Note: the PDK is modified. The flow below ran on IHP SG13G2 with a modified .lib file, in which the cells' delays, pin capacitances and power were randomly rescaled. The results are therefore not those of the original IHP SG13G2. The other PDK files (.lef, .gds, wire RC) are unchanged.

$ cat config.mk
export PLATFORM = ihp-sg13g2
export DESIGN_NAME = pll_clkena_gen
export DESIGN_NICKNAME = d
export VERILOG_FILES = /design/src/rtl/pll_clkena_gen.sv
export SDC_FILE = /design/constraint.sdc
export NUM_CORES = 1
export LEC_CHECK = 0
export ABC_AREA = 1
export BUFFER_PORTS_ARGS = -buffer_cell sg13g2_buf_2
export CAP_MARGIN = 40
export CORE_MARGIN = 18
export CORE_UTILIZATION = 45
export DETAILED_ROUTE_END_ITERATION = 16
export LIB_FILES = /design/modified/sg13g2_stdcell_typ_1p20V_25C.lib
export MAX_ROUTING_LAYER = Metal4
export PLACE_DENSITY = 0.67
export SLEW_MARGIN = 10
export SYNTH_ARGS = -nofsm -noshare
export SYNTH_HDL_FRONTEND = slang
export SYNTH_SLANG_ARGS = --single-unit
$ cat constraint.sdc
create_clock -name inclk0 -period 5 [get_ports inclk0]
set_input_delay 0.25 -clock inclk0 [delete_from_list [all_inputs] [get_ports inclk0]]
set_output_delay 0.25 -clock inclk0 [all_outputs]
set_load 0.05 [all_outputs]
$ cat src/rtl/pll_clkena_gen.sv
// pll_clkena_gen: NUM_CH rational-rate clock-enable generators on a single clock.
// Each channel emits clkena pulses at density mul/div using a phase-accumulator.
// A valid reconfiguration restarts all channels together after a lock window,
// so every channel re-aligns to its programmed phase.
module pll_clkena_gen #(
    parameter int NUM_CH     = 4,
    parameter int CNT_W      = 8,
    parameter int LOCK_COUNT = 16
) (
    input  logic              inclk0,
    input  logic              areset,
    input  logic              cfg_valid,
    output logic              cfg_ready,
    input  logic [2:0]        cfg_ch,
    input  logic [CNT_W-1:0]  cfg_mul,
    input  logic [CNT_W-1:0]  cfg_div,
    input  logic [CNT_W-1:0]  cfg_phase,
    output logic              cfg_err,
    output logic [NUM_CH-1:0] clkena,
    output logic              locked
);

    // Lock counter only needs to reach LOCK_COUNT-1.
    localparam int                LOCK_W    = (LOCK_COUNT > 1) ? $clog2(LOCK_COUNT) : 1;
    localparam logic [LOCK_W-1:0] LOCK_LAST = LOCK_W'(LOCK_COUNT - 1);

    typedef enum logic {
        ST_LOCKING = 1'b0,
        ST_RUN     = 1'b1
    } state_t;

    state_t            state_reg;
    logic [LOCK_W-1:0] lock_cnt_reg;
    logic              locked_reg;
    logic              ready_reg;
    logic              err_reg;

    logic              xfer;
    logic              ch_ok;
    logic              cfg_ok;
    logic              cfg_apply;
    logic              cfg_reject;
    logic              run_active;

    // A transfer can only happen in RUN, where ready is high.
    assign run_active = (state_reg == ST_RUN);
    assign xfer       = cfg_valid & ready_reg & run_active;

    // The full 3-bit channel index takes part in the range check, so
    // out-of-range channels are rejected rather than aliased.
    assign ch_ok  = ({29'd0, cfg_ch} < 32'(NUM_CH));
    assign cfg_ok = ch_ok
                  && (cfg_div != '0)
                  && (cfg_mul != '0)
                  && (cfg_mul <= cfg_div)
                  && (cfg_phase < cfg_div);

    assign cfg_apply  = xfer & cfg_ok;
    assign cfg_reject = xfer & ~cfg_ok;

    // Lock/run FSM with registered status outputs.
    always_ff @(posedge inclk0) begin
        if (areset) begin
            state_reg    <= ST_LOCKING;
            lock_cnt_reg <= '0;
            locked_reg   <= 1'b0;
            ready_reg    <= 1'b0;
            err_reg      <= 1'b0;
        end else begin
            case (state_reg)
                ST_LOCKING: begin
                    err_reg <= 1'b0;
                    if (lock_cnt_reg == LOCK_LAST) begin
                        state_reg    <= ST_RUN;
                        lock_cnt_reg <= '0;
                        locked_reg   <= 1'b1;
                        ready_reg    <= 1'b1;
                    end else begin
                        lock_cnt_reg <= lock_cnt_reg + 1'b1;
                    end
                end
                ST_RUN: begin
                    // A rejected config only flags an error; RUN continues.
                    err_reg <= cfg_reject;
                    if (cfg_apply) begin
                        state_reg    <= ST_LOCKING;
                        lock_cnt_reg <= '0;
                        locked_reg   <= 1'b0;
                        ready_reg    <= 1'b0;
                    end
                end
                default: begin
                    state_reg    <= ST_LOCKING;
                    lock_cnt_reg <= '0;
                    locked_reg   <= 1'b0;
                    ready_reg    <= 1'b0;
                    err_reg      <= 1'b0;
                end
            endcase
        end
    end

    assign locked    = locked_reg;
    assign cfg_ready = ready_reg;
    assign cfg_err   = err_reg;

    // Per-channel rate registers and phase accumulators.
    for (genvar gi = 0; gi < NUM_CH; gi++) begin : g_ch
        logic [CNT_W-1:0] mul_reg;
        logic [CNT_W-1:0] div_reg;
        logic [CNT_W-1:0] phase_reg;
        logic [CNT_W:0]   acc_reg;
        logic             ena_reg;
        logic [CNT_W:0]   sum_next;
        logic             hit;
        logic             sel;

        // One extra accumulator bit: acc < div and mul <= div, so the sum
        // never exceeds 2*div-1 and cannot wrap.
        assign sel      = cfg_apply && (cfg_ch == 3'(gi));
        assign sum_next = acc_reg + {1'b0, mul_reg};
        assign hit      = (sum_next >= {1'b0, div_reg});

        // Rate registers load on an accepted config; accumulator runs only in RUN
        // and is held at the phase otherwise so all channels restart aligned.
        always_ff @(posedge inclk0) begin
            if (areset) begin
                mul_reg   <= CNT_W'(1);
                div_reg   <= CNT_W'(1);
                phase_reg <= '0;
                acc_reg   <= '0;
                ena_reg   <= 1'b0;
            end else begin
                if (sel) begin
                    mul_reg   <= cfg_mul;
                    div_reg   <= cfg_div;
                    phase_reg <= cfg_phase;
                end
                if (!run_active || cfg_apply) begin
                    acc_reg <= {1'b0, phase_reg};
                    ena_reg <= 1'b0;
                end else if (hit) begin
                    acc_reg <= sum_next - {1'b0, div_reg};
                    ena_reg <= 1'b1;
                end else begin
                    acc_reg <= sum_next;
                    ena_reg <= 1'b0;
                end
            end
        end

        assign clkena[gi] = ena_reg;
    end

endmodule

$ cat ihp-sg13g2_excerpts/config.mk
# From ihp-sg13g2/config.mk (excerpt)
# A value set with ?= is a default, which the design's own settings replace.
export DONT_USE_CELLS += \
sg13g2_lgcp_1 \
sg13g2_sighold \
sg13g2_slgcp_1 \
sg13g2_dfrbp_2
export MIN_ROUTING_LAYER    ?= Metal2
export MAX_ROUTING_LAYER    ?= Metal5
$ cat ihp-sg13g2_excerpts/tech.lef
# From ihp-sg13g2/lef/sg13g2_tech.lef (excerpt)
LAYER Metal2
  TYPE ROUTING ;
  DIRECTION VERTICAL ;
  PITCH 0.48 ;
  WIDTH 0.20 ;
END Metal2
LAYER Metal3
  TYPE ROUTING ;
  DIRECTION HORIZONTAL ;
  PITCH 0.42 ;
  WIDTH 0.20 ;
END Metal3
LAYER Metal4
  TYPE ROUTING ;
  DIRECTION VERTICAL ;
  PITCH 0.48 ;
  WIDTH 0.20 ;
END Metal4
LAYER Metal5
  TYPE ROUTING ;
  DIRECTION HORIZONTAL ;
  PITCH 0.42 ;
  WIDTH 0.20 ;
END Metal5
# From ihp-sg13g2/lef/sg13g2_stdcell.lef (excerpt)
SITE CoreSite
  CLASS CORE ;
  SIZE 0.48 BY 3.78 ;
END CoreSite
$ cat ihp-sg13g2_excerpts/setRC.tcl
# From ihp-sg13g2/setRC.tcl (excerpt)
# Resistance in kohm and capacitance in pF, per um of wire. Final timing uses extracted values instead.
set_layer_rc -layer Metal2 -resistance 2.53519E-03 -capacitance 1.69121E-04
set_layer_rc -layer Metal3 -resistance 1.54329E-03 -capacitance 1.82832E-04
set_layer_rc -layer Metal4 -resistance 6.31424E-04 -capacitance 1.66454E-04
set_layer_rc -layer Metal5 -resistance 6.84051E-04 -capacitance 8.57431E-05
set_wire_rc -signal -resistance 2.07259E-03 -capacitance 1.73072E-04
set_wire_rc -clock -resistance 2.48603E-03 -capacitance 1.44812E-04
$ cat ihp-sg13g2_excerpts/modified/cells.lib
/* modified .lib: these are not the original PDK's values */
/* Excerpt of the modified library that the flow read. Cells: for some kinds of gate, the type with
   the most total area after synthesis of the first run. It also covers part of the worst setup path
   after synthesis of the first run. Some of that path's arcs have their delay table, with only the
   index points near the path's slews and loads. Where several tables fit an arc's edges, the
   slowest sets its delay; tables that set no delay on this path are left out. Further tables are
   examples, with their first few index points only. Other cells, attributes and tables are omitted.
   */
/* /design/modified/sg13g2_stdcell_typ_1p20V_25C.lib (modified) */
library (sg13g2_stdcell_typ_1p20V_25C) {
  delay_model : table_lookup;
  capacitive_load_unit (1,pf);
  leakage_power_unit : "1pW";
  time_unit : "1ns";
  voltage_unit : "1V";
  nom_voltage : 1.2;
  power_lut_template (POWER_7x7ds1) {
    variable_1 : input_transition_time;
    variable_2 : total_output_net_capacitance;
  }
  lu_table_template (TIMING_DELAY_7x7ds1) {
    variable_1 : input_net_transition;
    variable_2 : total_output_net_capacitance;
  }
  power_lut_template (passive_POWER_7x1ds1) {
    variable_1 : input_transition_time;
  }
  cell (sg13g2_a21oi_1) {
    area : 9.072;
    cell_leakage_power : 114.477;
    pin (Y) {
      direction : "output";
      function : "!((A1*A2)+B1)";
    }
    pin (A1) {
      direction : "input";
      capacitance : 0.00280295;
    }
    pin (A2) {
      direction : "input";
      capacitance : 0.00283603;
    }
    pin (B1) {
      direction : "input";
      capacitance : 0.00267681;
    }
  }
  cell (sg13g2_a21oi_2) {
    area : 14.5152;
    pin (Y) {
      direction : "output";
      function : "!((A1*A2)+B1)";
      timing () {
        related_pin : "A1";
        timing_sense : negative_unate;
        timing_type : combinational;
        cell_fall (TIMING_DELAY_7x7ds1) {
          index_1 ("0.0186, 0.0966");
          index_2 ("0.001, 0.0468");
          values ( \
            "0.0512542, 0.189753", \
            "0.0904879, 0.249437" \
          );
        }
      }
    }
    pin (A1) {
      direction : "input";
      capacitance : 0.00540613;
    }
    pin (A2) {
      direction : "input";
      capacitance : 0.00565466;
    }
    pin (B1) {
      direction : "input";
      capacitance : 0.0052453;
    }
  }
  cell (sg13g2_and3_1) {
    area : 12.7008;
    cell_leakage_power : 93.8637;
    pin (X) {
      direction : "output";
      function : "(A*B*C)";
      timing () {
        related_pin : "A";
        timing_sense : positive_unate;
        timing_type : combinational;
        cell_rise (TIMING_DELAY_7x7ds1) {
          index_1 ("0.0186, 0.0966");
          index_2 ("0.001, 0.0234");
          values ( \
            "0.115972, 0.213505", \
            "0.156993, 0.255185" \
          );
        }
      }
    }
    pin (A) {
      direction : "input";
      capacitance : 0.00197786;
    }
    pin (B) {
      direction : "input";
      capacitance : 0.00196124;
    }
    pin (C) {
      direction : "input";
      capacitance : 0.00196753;
    }
  }
  cell (sg13g2_buf_8) {
    area : 23.5872;
    cell_leakage_power : 505.664;
    pin (X) {
      direction : "output";
      function : "A";
      timing () {
        related_pin : "A";
        timing_sense : positive_unate;
        timing_type : combinational;
        cell_fall (TIMING_DELAY_7x7ds1) {
          index_1 ("0.0966, 0.174, 0.3294");
          index_2 ("0.001, 0.1872, 0.312");
          values ( \
            "0.171339, 0.285486, 0.346667", \
            "0.213642, 0.33149, 0.392696", \
            "0.274753, 0.400959, 0.462268" \
          );
        }
      }
    }
    pin (A) {
      direction : "input";
      capacitance : 0.00582473;
    }
  }
  cell (sg13g2_dfrbpq_1) {
    area : 48.9888;
    cell_leakage_power : 566.673;
    pin (Q) {
      direction : "output";
      function : "IQ";
      timing () {
        related_pin : "CLK";
        timing_sense : non_unate;
        timing_type : rising_edge;
        cell_rise (TIMING_DELAY_7x7ds1) {
          index_1 ("0.0186, 0.0966");
          index_2 ("0.001, 0.0234");
          values ( \
            "0.278235, 0.39437", \
            "0.345112, 0.46227" \
          );
        }
      }
    }
    pin (CLK) {
      direction : "input";
      capacitance : 0.00249271;
      internal_power () {
        rise_power (passive_POWER_7x1ds1) {
          index_1 ("0.0186, 0.0966, 0.174");
          values ( \
            "0.00961072, 0.00927463, 0.0092976" \
          );
        }
      }
    }
    pin (D) {
      direction : "input";
      capacitance : 0.00127766;
    }
    pin (RESET_B) {
      direction : "input";
      capacitance : 0.00457799;
    }
    ff (IQ,IQN) {
      clear : "RESET_B'";
      clocked_on : "CLK";
      next_state : "D";
    }
  }
  cell (sg13g2_inv_1) {
    area : 5.4432;
    cell_leakage_power : 62.3732;
    pin (Y) {
      direction : "output";
      function : "!(A)";
      timing () {
        related_pin : "A";
        timing_sense : negative_unate;
        timing_type : combinational;
        cell_rise (TIMING_DELAY_7x7ds1) {
          index_1 ("0.0186, 0.0966, 0.174");
          index_2 ("0.001, 0.0234");
          values ( \
            "0.0281736, 0.116309", \
            "0.0545718, 0.174509", \
            "0.0677592, 0.220611" \
          );
        }
      }
    }
    pin (A) {
      direction : "input";
      capacitance : 0.00283878;
    }
  }
  cell (sg13g2_nand2_2) {
    area : 10.8864;
    cell_leakage_power : 149.353;
    pin (Y) {
      direction : "output";
      function : "!(A*B)";
      internal_power () {
        related_pin : "B";
        rise_power (POWER_7x7ds1) {
          index_1 ("0.0186, 0.0966");
          index_2 ("0.001, 0.0468, 0.078");
          values ( \
            "0.00556452, 0.00604551, 0.00596301", \
            "0.00515846, 0.00564946, 0.00570981" \
          );
        }
      }
    }
    pin (A) {
      direction : "input";
      capacitance : 0.00391413;
    }
    pin (B) {
      direction : "input";
      capacitance : 0.00399919;
    }
  }
  cell (sg13g2_nand3_1) {
    area : 9.072;
    pin (Y) {
      direction : "output";
      function : "!(A*B*C)";
      timing () {
        related_pin : "C";
        timing_sense : negative_unate;
        timing_type : combinational;
        cell_fall (TIMING_DELAY_7x7ds1) {
          index_1 ("0.0186, 0.0966, 0.174");
          index_2 ("0.001, 0.0234");
          values ( \
            "0.0811546, 0.273368", \
            "0.117708, 0.317743", \
            "0.141842, 0.35526" \
          );
        }
      }
    }
    pin (A) {
      direction : "input";
      capacitance : 0.00201584;
    }
    pin (B) {
      direction : "input";
      capacitance : 0.00210664;
    }
    pin (C) {
      direction : "input";
      capacitance : 0.00208542;
    }
  }
  cell (sg13g2_nor2_1) {
    area : 7.2576;
    cell_leakage_power : 110.288;
    pin (Y) {
      direction : "output";
      function : "!(A+B)";
      internal_power () {
        related_pin : "B";
        rise_power (POWER_7x7ds1) {
          index_1 ("0.0186, 0.0966");
          index_2 ("0.001, 0.0234, 0.039");
          values ( \
            "0.00199674, 0.00237021, 0.00237245", \
            "0.00192217, 0.00214379, 0.00217554" \
          );
        }
      }
    }
    pin (A) {
      direction : "input";
      capacitance : 0.00279743;
    }
    pin (B) {
      direction : "input";
      capacitance : 0.00268554;
    }
  }
  cell (sg13g2_nor2b_2) {
    area : 12.7008;
    pin (Y) {
      direction : "output";
      function : "!(A+!B_N)";
      timing () {
        related_pin : "B_N";
        timing_sense : positive_unate;
        timing_type : combinational;
        cell_fall (TIMING_DELAY_7x7ds1) {
          index_1 ("0.0186, 0.0966");
          index_2 ("0.001, 0.0468");
          values ( \
            "0.0938665, 0.173901", \
            "0.143166, 0.224607" \
          );
        }
      }
    }
    pin (A) {
      direction : "input";
      capacitance : 0.00521792;
    }
    pin (B_N) {
      direction : "input";
      capacitance : 0.00246603;
    }
  }
  cell (sg13g2_o21ai_1) {
    area : 9.072;
    cell_leakage_power : 111.443;
    pin (Y) {
      direction : "output";
      function : "!((A1+A2)*B1)";
      timing () {
        related_pin : "A1";
        timing_sense : negative_unate;
        timing_type : combinational;
        cell_rise (TIMING_DELAY_7x7ds1) {
          index_1 ("0.0186, 0.0966, 0.174");
          index_2 ("0.001, 0.0234, 0.039");
          values ( \
            "0.12633, 0.422655, 0.62556", \
            "0.180208, 0.4839, 0.68734", \
            "0.215241, 0.536316, 0.7405" \
          );
        }
      }
    }
    pin (A1) {
      direction : "input";
      capacitance : 0.00273096;
    }
    pin (A2) {
      direction : "input";
      capacitance : 0.00270589;
    }
    pin (B1) {
      direction : "input";
      capacitance : 0.0025998;
    }
  }
  cell (sg13g2_tiehi) {
    area : 7.2576;
    cell_leakage_power : 81.2925;
    pin (L_HI) {
      direction : "output";
      function : "1";
    }
  }
  cell (sg13g2_xnor2_1) {
    area : 14.5152;
    pin (Y) {
      direction : "output";
      function : "!(A^B)";
      timing () {
        related_pin : "B";
        timing_sense : positive_unate;
        timing_type : combinational;
        when : "A";
        cell_rise (TIMING_DELAY_7x7ds1) {
          index_1 ("0.0186, 0.0966");
          index_2 ("0.001, 0.0234, 0.039");
          values ( \
            "0.100746, 0.199646, 0.263002", \
            "0.14849, 0.24962, 0.313565" \
          );
        }
      }
    }
    pin (A) {
      direction : "input";
      capacitance : 0.00399147;
    }
    pin (B) {
      direction : "input";
      capacitance : 0.0036127;
    }
  }
  cell (sg13g2_xor2_1) {
    area : 14.5152;
    cell_leakage_power : 247.655;
    pin (X) {
      direction : "output";
      function : "(A^B)";
    }
    pin (A) {
      direction : "input";
      capacitance : 0.00407914;
    }
    pin (B) {
      direction : "input";
      capacitance : 0.00364628;
    }
  }
}
# results with the modified .lib
-- Cells and area after synthesis of the first run, for the excerpt's cell types
- instances and area (cell type ; number ; area of all instances (um^2)):
    dfrbpq_1 ; 143 ; 7005.4
    nor2_1 ; 203 ; 1473.3
    nand2_2 ; 126 ; 1371.7
    nand3_1 ; 76 ; 689.5
    inv_1 ; 122 ; 664.1
    a21oi_1 ; 73 ; 662.3
    xor2_1 ; 40 ; 580.6
    buf_8 ; 20 ; 471.7
    o21ai_1 ; 44 ; 399.2
    xnor2_1 ; 14 ; 203.2
    nor2b_2 ; 13 ; 165.1
    a21oi_2 ; 4 ; 58.1
    and3_1 ; 2 ; 25.4
    tiehi ; 1 ; 7.3
    other types (15) ; 374 ; 3240.2
    all cells ; 1255 ; 17017.0

-- Slew, load and delay along the worst setup path after synthesis of the first run
No wires, ideal clock.
- kind: reg-to-reg
- launch clock arrival: 0.0000 ns
- arc by arc (cell type ; arc ; edge in and out ; input transition (ns) ; fanout ; load capacitance (pF) ; arc delay (ns)):
    dfrbpq_1 ; CLK to Q ; rise to rise ; 0.0000 ; 3 ; 0.0110 ; 0.3140
    nand2_2 ; A to Y ; rise to fall ; 0.0988 ; 2 ; 0.0075 ; 0.0942
    inv_2 ; A to Y ; fall to rise ; 0.0693 ; 2 ; 0.0074 ; 0.0546
    a21oi_2 ; A1 to Y ; rise to fall ; 0.0437 ; 3 ; 0.0100 ; 0.0923
    inv_1 ; A to Y ; fall to rise ; 0.0744 ; 1 ; 0.0040 ; 0.0618
    nand2_2 ; A to Y ; rise to fall ; 0.0488 ; 2 ; 0.0058 ; 0.0672
    nand2_2 ; A to Y ; fall to rise ; 0.0709 ; 1 ; 0.0040 ; 0.0543
    nand2_2 ; A to Y ; rise to fall ; 0.0479 ; 4 ; 0.0098 ; 0.0802
    nand2_2 ; A to Y ; fall to rise ; 0.0757 ; 1 ; 0.0040 ; 0.0560
    nand2_2 ; A to Y ; rise to fall ; 0.0479 ; 4 ; 0.0117 ; 0.0865
    nand2_2 ; A to Y ; fall to rise ; 0.0829 ; 1 ; 0.0040 ; 0.0587
    nand2_2 ; A to Y ; rise to fall ; 0.0479 ; 4 ; 0.0098 ; 0.0802
    nand2_2 ; A to Y ; fall to rise ; 0.0757 ; 1 ; 0.0040 ; 0.0560
    nand2_2 ; A to Y ; rise to fall ; 0.0479 ; 4 ; 0.0117 ; 0.0865
    nand2_2 ; A to Y ; fall to rise ; 0.0829 ; 1 ; 0.0040 ; 0.0587
    nand2_2 ; A to Y ; rise to fall ; 0.0479 ; 3 ; 0.0097 ; 0.0798
    nand2_2 ; A to Y ; fall to rise ; 0.0752 ; 1 ; 0.0036 ; 0.0550
    xnor2_1 ; B to Y ; rise to rise ; 0.0428 ; 3 ; 0.0074 ; 0.1442
    nand3_1 ; C to Y ; rise to fall ; 0.1401 ; 1 ; 0.0057 ; 0.1751
    buf_8 ; A to X ; fall to fall ; 0.1134 ; 10 ; 0.0249 ; 0.1953
    nand2_2 ; A to Y ; fall to rise ; 0.0483 ; 1 ; 0.0040 ; 0.0460
    nand2_2 ; A to Y ; rise to fall ; 0.0464 ; 1 ; 0.0024 ; 0.0548
    nor2b_2 ; B_N to Y ; fall to fall ; 0.0473 ; 1 ; 0.0051 ; 0.1192
    nor2b_2 ; A to Y ; fall to rise ; 0.0356 ; 1 ; 0.0013 ; 0.0483
- data arrival time: 2.2188 ns
- required time: 4.7848 ns
- slack: 2.5660 ns

# results with the modified .lib
==> impl_metrics.csv, run 1 <==
group,metric,value,unit
worst_setup_path,critical_path_class,"in2reg",
layout,drive_above_1_share,17.9,%
routing,vias,7923,
yosys,synth_ff_type,"dfrbpq_1",
layout,antenna_cells,0,
min_path,min_to,"g_ch[0].phase_reg[5]$_SDFFE_PP0P_",
routing,wl,31.6,mm
clocking,path_clk_slew,0.04,ns
yosys,avgSynthCellArea,13.6,um^2
clocking,cts_buffers,49,
timing,setup_violations,0,
worst_setup_path,worstReg2RegEnd,"g_ch[3].acc_reg[0]$_SDFF_PP0_",
timing,grt_setup_unrepaired,"no",
routing,wl_metal2,17.0,mm
yosys,yosysTopAreaCellShare,41.2,%
worst_setup_path,cp-start-kind,"input port",
yosys,synth.most_common_cell,"nor2_1",
routing,first_pass_iters,5,
worst_setup_path,reg2reg_from,"g_ch[3].mul_reg[0]$_SDFFE_PP1P_",
timing,maxSlewViolCount,0,
worst_setup_path,rr_worst_depth,25,
worst_setup_path,worst_setup_path_end_kind,"flip-flop",
layout,area_delta_synth_final,14.7,%
power_and_ir_drop,ir_worst_vdd,4.01,mV
grt,grt_start_max_net_pins,17,
outcome,violations,"fanout limit",
routing,drt_iter0_markers,374,
yosys,synth_cells,1255,
clocking,clock-sinks,143,
layout,largest_reg_flops,36,
die,ioPinCount,37,
clocking,cts_tree,"done",
layout,nFillCells,2190,
yosys,ys_seq_area_share,41.2,%
place,dp.cells,1415,
power_and_ir_drop,leakage,1.60,uW
timing,max_freq,251,MHz
grt,grt_overflow,0,
grt,antenna_found_initial,0,
power_and_ir_drop,power,2830,uW
routing,drc,0,
min_path,holdPathStages,3,
clocking,htree_num_levels,5,
min_path,hp-class,"in2reg",
timing,finalCritPeriodShare,79.8,%
layout,fin_cells,1482,
die,fp.dieH,230,um
clocking,root_buffer,"buf_8",
yosys,synthTopCellsByArea,"dfrbpq_1 (41%), nor2_1 (8.7%), nand2_2 (8.1%), nand2_1 (7.0%), nor3_1 (4.9%)",
routing,dr_wl_metal3,13.4,mm
grt,grt_pass1_vias,8187,
routing,wire_per_inst,21.3,um
worst_setup_path,crit_fanout,8,
yosys,yosys-top-cells-count,"nor2_1 (203), nand2_1 (165), dfrbpq_1 (143)",
place,io_buffers,36,
die,start_util,45.5,%
die,dieWidth,230,um
timing,finalHoldViolations,0,
outcome,status,"finished, violations left",
worst_setup_path,cp.arrival,4.37,ns
timing,drv_fanout,1,
clocking,clock_latency,0.62,ns
die,taps,0,
yosys,yosysTopAreaCell,"dfrbpq_1",
die,rows,51,
power_and_ir_drop,p_per_area,145,mW/mm^2
die,core,0.0374,mm^2
timing,max_slew_margin,78.1,%
worst_setup_path,rrSetupSlack,1.89,ns
run,maxCapViolCount,0,
yosys,synth_warnings,1,
min_path,min-delay-start,"cfg_phase[5]",
yosys,yosysUniqueCellTypes,29,
timing,skew,0.0116,ns
routing,metal4WireLength,1.17,mm
clocking,cts_resized,0,
yosys,syn-cell-area,0.0170,mm^2
routing,viasPerCell,5.35,
place,hpwl,24.0,mm
worst_setup_path,required,5.38,ns
timing,worst_pin_slew,0.548,ns
layout,final_nets,1499,
timing,finalWorstPathRequiredPeriod,3.99,ns
clocking,clk_path_buf_depth,3,
grt,track_usage,11.1,%
routing,detail-route-antenna-nets,0,
grt,grt_first_pass_wirelength,50.9,mm
yosys,ys_ff_latch,143,
die,die-area,0.0531,mm^2
timing,fin_tns_setup,0,ns
place,globalplace.congestion,0.612,
## cell usage in the layout, fill, tap and decap left out
cell	n
nor4_1	3
nor2b_2	13
nand4_1	9
inv_1	122
nand2_1	165
buf_8	33
inv_2	10
nand2b_1	10
inv_4	1
buf_4	15
buf_16	16
buf_1	64
nor3_1	91
a21oi_1	73
nand2_2	126
buf_2	36
xor2_1	40
nor2_1	203
o21ai_1	44
a22oi_1	8
dfrbpq_1	143
nand3_1	76
xnor2_1	14
dlygate4sd3_1	3
inv_8	4
tiehi	143
nor2_2	2
and3_1	2
nor2b_1	4
nor3_2	5
a21oi_2	4
## stage by stage
stage               setup WS (ns)  hold slack (ns)  cell area [um^2]  util (%)
global placement             1.22            0.485             17800      47.5
detailed placement           1.10            0.495             17800      47.5
global route                0.699           0.0377             19500      52.2
floorplan                    2.57            0.464             18000         -
finish                       1.01           0.0750             19500      52.2
CTS                          1.12           0.0470             19500      52.2
## critical path: stages
cell,delay (ns)
dlygate4sd3_1,0.58
buf_2,0.17
buf_1,0.27
nand2_1,0.13
o21ai_1,0.10
nand3_1,0.13
nand2_1,0.08
a22oi_1,0.09
o21ai_1,0.23
o21ai_1,0.15
o21ai_1,0.17
nand3_1,0.40
nor2_2,0.14
nand2_1,0.30
buf_1,0.34
buf_1,0.30
buf_1,0.32
nor2_1,0.14
nor3_1,0.08
## worst max-delay path by stage
| stage | depth (start not counted) | startpoint | endpoint |
|---|---|---|---|
| detailed placement | 18 | cfg_div[1] | g_ch[2].phase_reg[1]$_SDFFE_PP0P_ |
| floorplan | 23 | g_ch[2].mul_reg[0]$_SDFFE_PP1P_ | g_ch[2].acc_reg[0]$_SDFF_PP0_ |
| global route | 19 | cfg_div[1] | g_ch[2].div_reg[1]$_SDFFE_PP0P_ |
| finish | 19 | cfg_div[1] | g_ch[2].phase_reg[1]$_SDFFE_PP0P_ |
| CTS | 19 | cfg_div[1] | g_ch[2].phase_reg[1]$_SDFFE_PP0P_ |
| global placement | 18 | cfg_div[1] | g_ch[2].phase_reg[4]$_SDFFE_PP0P_ |
## logic make-up (layout without fill, tap and decap cells)
logic type	count (synthesis)	in the layout	share of synthesized area, %
compound gates	129	129	7.09
other cells	1	143	0.0426
simple gates	709	709	35.9
buf+inv	219	304	11.2
xor+xnor	54	54	4.61
flops	143	143	41.2
## final cells by class
class                           instances  area, um^2  area share (%)
Tie cell                              143        1040            5.32
Timing Repair Buffer                  103         840            4.30
Multi-Input combinational cell        892        8100            41.5
Clock buffer                           64        1720            8.82
Sequential cell                       143        7010            35.9
Inverter                              137         820            4.20
## report_power, final
part / switching (uW) / total (uW) / internal, uW
Sequential: 0.578 / 1330 / 1330
Combinational: 47.8 / 65.6 / 17.7
Clock: 365 / 1430 / 1070
## metal layers
layer | track usage [%] | share of wire, % | up-vias
Metal5 | - | 0 | -
Metal2 | 20.4 | 54 | 3399
Metal4 | 0.0407 | 3.7 | 0
Metal1 | - | - | 4361
Metal3 | 12.5 | 43 | 163
## repair_timing
item	in CTS	in global routing
setup buffers	0	0
endpoints found under the hold margin	5	0
hold buffers	3	0
No activity file was read; power rests on OpenSTA's default activity.
==> run 2, diff against run 1 <==
Clock period 5 ns to 4.1 ns, I/O delays scaled along.
# results with the modified .lib
==> run 2 against run 1 <==
The run still ends with fanout limit unresolved. Hold slack got worse by 0.047 ns. Highest routed layer unchanged. Combinational power increased by 23%. Sequential cell count stayed put. Clock skew fell by 0.0042 ns. Clock power is 22% higher. Final cell count did not move. Setup slack lost 0.52 ns. First-iteration DRC count increased by 1.1%. Sequential share of layout area stayed put.
==> impl_metrics.csv, run 2 (synthesis results as in run 1) <==
group,metric,value,unit
clocking,clock-sinks,143,
clocking,postCtsSetupRepairBufs,0,
worst_setup_path,worstPathCellList,"dlygate4sd3_1 -> buf_2 -> buf_1 -> nand2_1 -> nand3_1 -> nand2_1 -> nand2_1 -> nand3_1 -> a22oi_1 -> a21oi_1 -> nor4_1 -> nand3_1 -> nor2_2 -> nand2_1 -> buf_1 -> buf_1 -> nor2_1 -> nor3_1",
worst_setup_path,slowest_stage,"dlygate4sd3_1",
power_and_ir_drop,power_frac_comb,2.3,%
die,start_util,45.5,%
place,io_buffers,36,
timing,hold-worst-slack,0.0280,ns
routing,wire_per_inst,21.5,um
power_and_ir_drop,power.share.clock,50.5,%
timing,drv_fanout,1,
power_and_ir_drop,p_per_area,177,mW/mm^2
routing,first_pass_iters,4,
die,rows,51,
clocking,root_buffer,"buf_8",
layout,drive_above_1_share,17.9,%
place,hpwl,24.3,mm
worst_setup_path,crit_fanout,8,
timing,skew,0.00737,ns
routing,drt_iter0_markers,378,
worst_setup_path,critPathBufInv,5,
power_and_ir_drop,sw_frac_of_total,14.5,%
layout,area_delta_synth_final,14.7,%
grt,grt_pass1_vias,8076,
routing,viasPerCell,5.39,
timing,grt_setup_unrepaired,"no",
layout,final_area,0.0195,mm^2
layout,antenna_cells,0,
power_and_ir_drop,switchingPower,502,uW
die,ioPinCount,37,
routing,wl,31.8,mm
worst_setup_path,cp-start-kind,"input port",
place,dpl_cell_area,0.0178,mm^2
layout,nFillCells,2231,
grt,grt_start_max_net_pins,17,
outcome,status,"finished, violations left",
layout,layout_common_cells,"nor2_1 (203), nand2_1 (165), dfrbpq_1 (143), tiehi (143), nand2_2 (126)",
grt,antenna_found_initial,0,
power_and_ir_drop,power.internal,2950,uW
timing,max_slew_margin,79.0,%
timing,fin_tns_setup,0,ns
worst_setup_path,worst_setup_path_end_kind,"flip-flop",
die,core,0.0374,mm^2
die,die-area,0.0531,mm^2
timing,max_freq,277,MHz
clocking,htree_num_levels,5,
routing,detail-route-antenna-nets,0,
clocking,path_clk_slew,0.04,ns
power_and_ir_drop,seq_power_share,47.1,%
worst_setup_path,cp_top_family,"simple AND/OR/NAND/NOR gates",
routing,drc,0,
worst_setup_path,required,4.47,ns
layout,layout_commonest_cell,"nor2_1",
worst_setup_path,cp.arrival,3.98,ns
worst_setup_path,crit_top_cell,"nand2_1",
timing,finalWorstPathRequiredPeriod,3.61,ns
layout,fin_cells,1482,
place,globalplace.congestion,0.607,
worst_setup_path,max_stage_delay,0.59,ns
timing,finalHoldViolations,0,
die,dieWidth,230,um
layout,multi_input_area,0.00810,mm^2
layout,final_nets,1499,
grt,grt_first_pass_wirelength,50.8,mm
outcome,violations,"fanout limit",
run,maxCapViolCount,0,
timing,finalWorstSetupSlack,0.487,ns
clocking,cts_tree,"done",
place,place_ws,0.609,ns
worst_setup_path,critical_path_class,"in2reg",
clocking,clock_latency,0.61,ns
layout,register_area,0.00701,mm^2
routing,vias,7985,
timing,maxSlewViolCount,0,
die,taps,0,
layout,largest_reg_flops,36,
grt,track_usage,11.1,%
grt,grt_overflow,0,
min_path,hp-class,"in2reg",
power_and_ir_drop,ir_worst_vdd,3.89,mV
die,fp.dieH,230,um
place,dp.cells,1415,
clocking,clk_path_buf_depth,3,
timing,finalCritPeriodShare,88.1,%
timing,worst_pin_slew,0.528,ns
clocking,cts_buffers,49,
power_and_ir_drop,leakage,1.59,uW
timing,setup_violations,0,
==> run 2: cell counts in the layout (fill, tap and decap cells not counted) <==
No cell type changed its count.
==> run 2: cell type report <==
type	count	share of cell area (%)
Multi-Input combinational cell	892	41.5
Sequential cell	143	35.9
Clock buffer	64	8.82
Timing Repair Buffer	103	4.30
Inverter	137	4.20
Tie cell	143	5.32
==> run 2: power groups by stage <==
| stage | Clock, uW | Combinational [uW] | Sequential, uW |
|---|---|---|---|
| finish | 1750 | 80.6 | 1630 |
| global route | 1830 | 90.0 | 1630 |
| CTS | 1750 | 76.8 | 1630 |
| detailed placement | 0 | 75.3 | 1650 |
| global placement | 0 | 75.3 | 1650 |
| floorplan | 0 | 51.3 | 1650 |
==> run 2: repair_timing <==
action                                  CTS  global route
hold buffers                              2             1
endpoints found under the hold margin     4             1
endpoints found under the setup margin    0             0
resized for setup                         0             0
==> run 2: worst paths after layout <==
path	from	endpoint	slack [ns]	cells past startpoint
worst min-delay path	cfg_phase[1]	g_ch[2].phase_reg[1]$_SDFFE_PP0P_	0.03	3
worst min register to register	lock_cnt_reg[1]$_SDFFE_PP0P_	lock_cnt_reg[1]$_SDFFE_PP0P_	0.52	2
worst max register to register	g_ch[3].mul_reg[1]$_SDFFE_PP0P_	g_ch[3].acc_reg[0]$_SDFF_PP0_	1.01	24
worst max-delay path	cfg_div[1]	g_ch[2].div_reg[3]$_SDFFE_PP0P_	0.49	18
==> run 2: tightest hold or removal path: cells and delay by family <==
kind / cells / cell delay [ns]
simple gates: 2 / 0.19
buf+inv: 1 / 0.17
==> run 2: routing by layer <==
metal	global-route usage, %	vias to the layer above	wire length (um)
Metal1	-	4357	-
Metal5	-	-	0
Metal2	20.2	3468	17200
Metal4	0.163	0	1150
Metal3	12.6	160	13400
==> run 2: per-stage QoR <==
step | util, % | power (uW)
after detailed placement | 47.5 | 1730
after floorplan | - | 1700
final | 52.2 | 3450
after global placement | 47.5 | 1730
after global routing | 52.2 | 3540
after CTS | 52.2 | 3460
